$ cat config.mk
export PLATFORM = ihp-sg13g2
export DESIGN_NAME = valu_lane_sequencer
export DESIGN_NICKNAME = d
export VERILOG_FILES = /design/src/rtl/valu_lane_sequencer.sv
export SDC_FILE = /design/constraint.sdc
export NUM_CORES = 1
export LEC_CHECK = 0
export BUFFER_PORTS_ARGS = -buffer_cell sg13g2_buf_2
export CAP_MARGIN = 10
export CELL_PAD_IN_SITES_DETAIL_PLACEMENT = 0
export CELL_PAD_IN_SITES_GLOBAL_PLACEMENT = 1
export CORE_MARGIN = 18
export CORE_UTILIZATION = 40
export DETAILED_ROUTE_END_ITERATION = 8
export HOLD_SLACK_MARGIN = 0.06
export MAX_ROUTING_LAYER = Metal4
export PLACE_DENSITY_LB_ADDON = 0.1
export SLEW_MARGIN = 10
export SYNTH_ARGS = -nofsm -noshare
export SYNTH_HDL_FRONTEND = slang
export SYNTH_SLANG_ARGS = --single-unit
$ cat constraint.sdc
create_clock -name clk -period 1.2 [get_ports clk]
set_input_delay 0.12 -clock clk [delete_from_list [all_inputs] [get_ports clk]]
set_output_delay 0.12 -clock clk [all_outputs]
set_load 0.03 [all_outputs]
$ cat src/rtl/valu_lane_sequencer.sv
// valu_lane_sequencer
// Time-multiplexes one shared scalar ALU across the LANES elements of a
// vector op: accept a whole op, feed one lane per cycle to the ALU, collect
// results and flags, then offer the assembled result vector.
//
// Optional build macro: VALU_LANE_MASK_EN
//   Adds a per-op lane-enable mask (start_mask). Only enabled lanes are sent
//   to the ALU, back to back. Disabled lanes return operand A unchanged and
//   contribute no flags. An all-zero mask skips RUN entirely.
module valu_lane_sequencer #(
  parameter int WIDTH = 48,
  parameter int LANES = 4
) (
  input  logic                   clk,
  input  logic                   rst,
  input  logic                   start_valid,
  output logic                   start_ready,
  input  logic [2:0]             op_sel,
  input  logic [LANES*WIDTH-1:0] vec_a,
  input  logic [LANES*WIDTH-1:0] vec_b,
`ifdef VALU_LANE_MASK_EN
  input  logic [LANES-1:0]       start_mask,
`endif
  output logic [WIDTH-1:0]       alu_a,
  output logic [WIDTH-1:0]       alu_b,
  output logic [2:0]             alu_sel,
  input  logic [WIDTH-1:0]       alu_out,
  input  logic                   alu_n,
  input  logic                   alu_z,
  input  logic                   alu_v,
  input  logic                   alu_c,
  output logic                   res_valid,
  input  logic                   res_ready,
  output logic [LANES*WIDTH-1:0] res_vec,
  output logic [LANES-1:0]       res_n_mask,
  output logic [LANES-1:0]       res_z_mask,
  output logic                   res_any_v,
  output logic                   res_any_c
);

  // Lane index width is derived from LANES and not meant to be overridden.
  localparam int IDX_W = (LANES > 1) ? $clog2(LANES) : 1;

  typedef enum logic [1:0] {
    S_IDLE = 2'd0,
    S_RUN  = 2'd1,
    S_DONE = 2'd2
  } state_e;

  state_e                 state_q;
  logic [IDX_W-1:0]       idx_q;
  logic [LANES*WIDTH-1:0] a_q;
  logic [LANES*WIDTH-1:0] b_q;
  logic [2:0]             op_q;
  logic [LANES*WIDTH-1:0] res_vec_q;
  logic [LANES-1:0]       res_n_q;
  logic [LANES-1:0]       res_z_q;
  logic                   any_v_q;
  logic                   any_c_q;
  logic                   res_valid_q;
  logic                   start_ready_q;

  // Lane-walk control: which lane comes after idx_q, and whether idx_q is last.
  logic [IDX_W-1:0]       next_idx_d;
  logic                   last_lane_d;

`ifdef VALU_LANE_MASK_EN
  logic [LANES-1:0]       mask_q;
  logic [IDX_W:0]         first_lane_d;  // {found, index}
  logic [IDX_W:0]         next_lane_d;   // {found, index}

  // Lowest set bit of m at or above position lo, returned as {found, index}.
  function automatic logic [IDX_W:0] lowest_set_from(input logic [LANES-1:0] m,
                                                     input int               lo);
    logic [IDX_W:0] r;
    r = '0;
    // Scan downward so the last hit, i.e. the lowest qualifying lane, wins.
    for (int i = LANES - 1; i >= 0; i--) begin
      if (m[i] && (i >= lo)) r = {1'b1, IDX_W'(i)};
    end
    return r;
  endfunction

  // Seed for the result vector: disabled lanes carry operand A, enabled lanes
  // start at zero and are overwritten as RUN visits them.
  function automatic logic [LANES*WIDTH-1:0] merge_disabled(
      input logic [LANES*WIDTH-1:0] a,
      input logic [LANES-1:0]       m);
    logic [LANES*WIDTH-1:0] r;
    r = '0;
    for (int i = 0; i < LANES; i++) begin
      if (!m[i]) r[i*WIDTH +: WIDTH] = a[i*WIDTH +: WIDTH];
    end
    return r;
  endfunction

  assign first_lane_d = lowest_set_from(start_mask, 0);
  assign next_lane_d  = lowest_set_from(mask_q, int'(idx_q) + 1);
  assign next_idx_d   = next_lane_d[IDX_W-1:0];
  assign last_lane_d  = !next_lane_d[IDX_W];
`else
  assign next_idx_d   = idx_q + IDX_W'(1);
  assign last_lane_d  = (idx_q == IDX_W'(LANES - 1));
`endif

  // ALU drive: the captured lane under idx_q while running, quiet zeros otherwise.
  assign alu_a   = (state_q == S_RUN) ? a_q[int'(idx_q)*WIDTH +: WIDTH] : '0;
  assign alu_b   = (state_q == S_RUN) ? b_q[int'(idx_q)*WIDTH +: WIDTH] : '0;
  assign alu_sel = (state_q == S_RUN) ? op_q : 3'b000;

  assign start_ready = start_ready_q;
  assign res_valid   = res_valid_q;
  assign res_vec     = res_vec_q;
  assign res_n_mask  = res_n_q;
  assign res_z_mask  = res_z_q;
  assign res_any_v   = any_v_q;
  assign res_any_c   = any_c_q;

  // Sequencer FSM with all handshake and result outputs registered.
  // NOTE: every register here is assigned with <= so each branch sees the
  // pre-edge values of state_q/idx_q; a blocking = would let later lines read
  // freshly updated state and break the one-lane-per-edge timing.
  always_ff @(posedge clk) begin
    if (rst) begin
      // NOTE: the result and operand registers are plain flops, not a RAM, so
      // resetting them is cheap and guarantees an aborted op leaves no stale
      // lanes visible on res_vec.
      state_q       <= S_IDLE;
      idx_q         <= '0;
      a_q           <= '0;
      b_q           <= '0;
      op_q          <= 3'b000;
      res_vec_q     <= '0;
      res_n_q       <= '0;
      res_z_q       <= '0;
      any_v_q       <= 1'b0;
      any_c_q       <= 1'b0;
      res_valid_q   <= 1'b0;
      start_ready_q <= 1'b0;
`ifdef VALU_LANE_MASK_EN
      mask_q        <= '0;
`endif
    end else begin
      case (state_q)
        S_IDLE: begin
          start_ready_q <= 1'b1;
          if (start_valid && start_ready_q) begin
            start_ready_q <= 1'b0;
            a_q           <= vec_a;
            b_q           <= vec_b;
            op_q          <= op_sel;
            res_n_q       <= '0;
            res_z_q       <= '0;
            any_v_q       <= 1'b0;
            any_c_q       <= 1'b0;
`ifdef VALU_LANE_MASK_EN
            mask_q        <= start_mask;
            res_vec_q     <= merge_disabled(vec_a, start_mask);
            idx_q         <= first_lane_d[IDX_W-1:0];
            if (first_lane_d[IDX_W]) begin
              state_q     <= S_RUN;
            end else begin
              // Nothing to compute: the merged A vector is the answer.
              state_q     <= S_DONE;
              res_valid_q <= 1'b1;
            end
`else
            res_vec_q     <= '0;
            idx_q         <= '0;
            state_q       <= S_RUN;
`endif
          end
        end

        S_RUN: begin
          res_vec_q[int'(idx_q)*WIDTH +: WIDTH] <= alu_out;
          res_n_q[idx_q]                        <= alu_n;
          res_z_q[idx_q]                        <= alu_z;
          any_v_q                               <= any_v_q | alu_v;
          any_c_q                               <= any_c_q | alu_c;
          if (last_lane_d) begin
            state_q     <= S_DONE;
            res_valid_q <= 1'b1;
          end else begin
            idx_q       <= next_idx_d;
          end
        end

        S_DONE: begin
          if (res_ready) begin
            state_q       <= S_IDLE;
            res_valid_q   <= 1'b0;
            start_ready_q <= 1'b1;
          end
        end

        default: begin
          state_q       <= S_IDLE;
          res_valid_q   <= 1'b0;
          start_ready_q <= 1'b0;
        end
      endcase
    end
  end

endmodule

; Word level (Yosys, flattened, before mapping)
; Index checks and enable logic that the tools add are counted.
; W data, S select, Z words.
[classes]
n_addsub = 2
mul = 1
n_lt_le_gt_ge = 2
n_eq_ne = 7
n_shift = 4
n_mux = 29
bitwise = 4
reduce_logical = 10
[ops]
columns = op, n
row1 = $pmux W192 S2, 1
row2 = $shiftx A192 B32 Y48, 2
row3 = $bwmux W192, 1
row4 = $mux W192, 1
row5 = $shift A48 B33 Y192 const A, 1
row6 = $shiftx A48 B33 Y192, 1
row7 = $mux W48, 2
row8 = $neg A8 Y33, 1
row9 = $pmux W4 S2, 2
row10 = $mux W2, 5
row11 = $reduce_and A3 Y1, 3
row12 = $bwmux W4, 2
row13 = $ne A2 B2 Y1 const B, 4
row14 = $mux W1, 6
row15 = $pmux W1 S3, 2
row16 = $pmux W2 S3, 1
row17 = $reduce_and A2 Y1, 3
row18 = $eq A2 B2 Y1 const B, 2
row19 = $mul A2 B2 Y4 const B, 1
row20 = $mux W4, 1
row21 = $pmux W1 S2, 2
row22 = $pmux W2 S2, 1
row23 = $lt A2 B3 Y1 const B, 1
row24 = $mux W3, 1
row25 = 9 further kinds, 12
[totals]
register_bits = 595
in_bits = 443
output_inout_bits = 303

; Longest topological paths before layout
[logic_depth]
word_depth = 6
ltp_mapped = 8
depth_no_buf = 3

; Worst setup path after synthesis
; Ideal clock, no wire load.
[synth_path]
path_type = reg2out
start = register idx_q[1]
end = output port alu_b[40]
arrival_ps = 945
path_slack_ps = 135
path_stages_with_launch = 7
path_buffers = 3
path_cell_list = dfrbpq_1 buf_8 buf_4 buf_4 mux2_1 nand3_1 nand3_1
[synth_via]
elab_chain_cells = 3
[synth_lines]
columns = element, line_no
row1 = "start, declared", 51  ; logic [IDX_W-1:0] idx_q;
row2 = "start signal, assigned", 185  ; idx_q <= next_idx_d;
row3 = $mul A2 B2 Y4, 108  ; assign alu_b = (state_q == S_RUN) ? b_q[int'(idx_q)*WIDTH +: WIDTH] : '0;
row4 = $shiftx A192 B32 Y48, 108
row5 = $mux W48, 108
row6 = "end, declared", 25  ; output logic [WIDTH-1:0] alu_b,
; No other way between the ends.

; Worst setup path in the final report
[layout_path]
start = register idx_q[1]
end = output port alu_a[38]
[layout_via]
elab_chain_cells = 3
[layout_lines]
columns = element, line_no
row1 = $mul A2 B2 Y4, 107  ; assign alu_a = (state_q == S_RUN) ? a_q[int'(idx_q)*WIDTH +: WIDTH] : '0;
row2 = $shiftx A192 B32 Y48, 107
row3 = $mux W48, 107
row4 = "end, declared", 24  ; output logic [WIDTH-1:0] alu_a,
; No other way between the ends.

==> results.cfg <==
[run_status]
status = finished with violations
failed_checks = fanout limit, setup timing

[floorplan]
top_level_ports = 746
tap_cells = 0
placeableCoreArea_mm2 = 0.149
floorplan.initialDensity_pct = 40.2
dieHeight_um = 423
die_w_um = 423
num_rows = 102
fp.dieArea_mm2 = 0.179

[place]
gp_congestion = 0.739
portBuffers = 745
detailedPlacementHpwl_um = 144000
dpl_cell_area_mm2 = 0.0746

[cells_and_area]
synthToLayoutAreaGrowth_pct = 51.7
layout.nets = 6189
mostFrequentLayoutCells = sg13g2_buf_2, sg13g2_nand3_1, sg13g2_tiehi
final_cell_area_mm2 = 0.0910
drive_above_1_share_pct = 25.7
leading_cell_type_in_the_layout_fill_and_taps_excluded = sg13g2_buf_2
num-fill-cells = 7697
antenna_cells = 0

[yosys]
seq_area_frac_synth_pct = 48.6
synthesis.area_mm2 = 0.0600
synthesized_area_per_cell_um2 = 17.8
syn-instance-count = 3374
synth_ff_type = sg13g2_dfrbpq_1
postSynthRegisterBits = 595
yosysUniqueCellTypes = 24
yosysWarnings = 1

[global_routing]
grt_antenna_before_repair = 0
overflow = 0
first_pass_grt_wire_length_um = 268000
grt_start_max_net_pins = 17
number_of_global_route_vias_before_repair = 34900
grt_use_total_pct = 17.8

[route]
initialDrtViolationCount = 1762
antenna_left = 0
dr_wl_metal4_um = 4820
routed-via-count = 33400
dr_wl_metal3_um = 86000
avgRoutedWirePerCell_um = 32.4
routed_wl_um = 186000
wirelength_metal2_um = 95300
post-route-drc-count = 0
route.top_layer_used = Metal4
number_of_detailed_route_iterations_in_the_first_pass = 5
vias_per_cell = 5.81

[sta]
setup_total_negative_slack_ns = -35.80
period_share_pct = 130
rsz0062_at_grt = yes
maxSlewViolCount = 0
fmax_mhz = 641
finalHoldViolCount = 0
timing.clock.skew_ns = 0.0113
max_slew_margin_pct = 89.6
max_fanout_violation_count = 1
setup_violations = 359
finalCriticalPeriod_ns = 1.56
worst_slew_pin_slew_ns = 0.260
fin_ws_ns = -0.360

[critical_path]
endpoint_of_the_most_critical_register_to_register_path = res_vec[137]
critPathArrivalTime_ns = 1.44
worstSetupStartpointType = flop
cp_max_fo = 5
crit_type = flop to primary output
critPathRequiredTime_ns = 1.08
worst-r2r-cell-count = 11
cp_capture_type = primary output
regToRegSetupSlack_ns = -0.08
startpoint_of_the_worst_register_to_register_path = state_q[0]

[pwr]
power_density_mw_per_mm2 = 593
static-leakage-power_nw = 4460
ir_worst_vdd_mv = 21.4

[cts]
clkTransAtPathRegs_ns = 0.03
cts_tree = built
clock-sinks = 595
htree_num_levels = 4
latest_clock_arrival_within_the_worst_skew_pair_ns = 0.35
clockRootBuffer = sg13g2_buf_16
cts_buffer_depth = 3
cts_buffers = 92

[worst_hold_path]
class_of_the_worst_hold_path = input pin to flop
holdPathEnd = a_q[4]
holdPathStages = 4
hp-start = vec_a[4]

[job]
drv.max_cap_violation_count = 0
==> worst max-delay path, cell delays in order (launching register included) <==
cell,delay (ns)
sg13g2_dfrbpq_2,0.20
sg13g2_buf_8,0.10
sg13g2_buf_2,0.10
sg13g2_buf_2,0.11
sg13g2_mux2_1,0.17
sg13g2_nand3_1,0.06
sg13g2_nand3_1,0.19
sg13g2_buf_2,0.18
==> metal layers <==
metal	GRT usage, %	up-vias
Metal1	-	17100
Metal5	-	-
Metal2	30.6	15600
Metal4	0.158	0
Metal3	21.7	704
==> area by class of cell <==
class / instances / area [µm²] / share of cell area [%]
Clock buffer: 98 / 4450 / 4.88
Inverter: 2 / 10.9 / 0.0120
Multi-Input combinational cell: 2331 / 24000 / 26.3
Sequential cell: 595 / 29200 / 32.0
Tie cell: 595 / 4320 / 4.74
Timing Repair Buffer: 2129 / 29100 / 32.0
==> cells by family after synthesis <==
logic type             count (synthesis)  share of synthesized area [%]
other                                  1                         0.0121
buffers and inverters                447                           11.5
flip-flops                           595                           48.6
AND/OR/NAND/NOR                     1050                           16.0
multiplexers                          96                           2.90
AO/OA/AOI/OAI                       1185                           21.0
==> flip-flops by register name, summed over array words and instances (netlist names) <==
name / cells
res_any_c: 1
idx_q: 2
a_q: 192
op_q: 3
start_ready: 1
res_any_v: 1
res_z_mask: 4
state_q: 2
b_q: 192
res_vec: 192
res_valid: 1
res_n_mask: 4
==> through the flow <==
stage               std cells  power [mW]  setup WS [ns]  hold slack, ns  utilization (%)
floorplan                3968        31.7          0.135           0.229                -
global placement         5148        33.9         -0.247           0.289             50.0
detailed placement       5156        33.9         -0.248           0.293             50.0
CTS                      5713        53.2         -0.411          0.0623             59.0
global route             5750        55.4         -0.489          0.0681             61.0
finish                   5750        54.0         -0.360           0.112             61.0
==> cell usage after synthesis, drive strengths merged (4+ instances only) <==
| master | number | area (µm²) |
|---|---|---|
| nand3 | 771 | 6990 |
| a221oi | 202 | 2930 |
| mux2 | 96 | 1740 |
| a21o | 201 | 2550 |
| buf | 445 | 6920 |
| a21oi | 392 | 3560 |
| nor2b | 56 | 591 |
| o21ai | 389 | 3530 |
| dfrbpq | 595 | 29100 |
| nand2b | 204 | 1850 |
| and2 | 9 | 83.5 |
| nor3 | 4 | 36.3 |
==> how the worst max path moves through the flow <==
stage                           from   endpoint  slack (ns)  depth (start not counted)
after CTS                   idx_q[1]  alu_a[33]       -0.41                          8
after detailed placement  state_q[0]  alu_b[12]       -0.25                          8
after global routing        idx_q[1]   alu_a[2]       -0.49                          7
after global placement    state_q[0]  alu_b[12]       -0.25                          8
after floorplan             idx_q[1]  alu_b[40]        0.14                          6
final                       idx_q[1]  alu_a[38]       -0.36                          7
==> power breakdown <==
group	internal (mW)	switching, mW
clock	11.9	6.27
combinational	4.13	3.56
sequential	27.8	0.293
total	43.8	10.1
==> repair_timing <==
| action | CTS | global route |
|---|---|---|
| setup endpoints to repair | 395 | 639 |
| setup buffers | 33 | 41 |
| pin swaps | 169 | 172 |
| hold buffers | 431 | 1 |
| hold endpoints to repair | 542 | 1 |
| gates resized for setup | 204 | 282 |
Power figures use the tool's default switching activity.
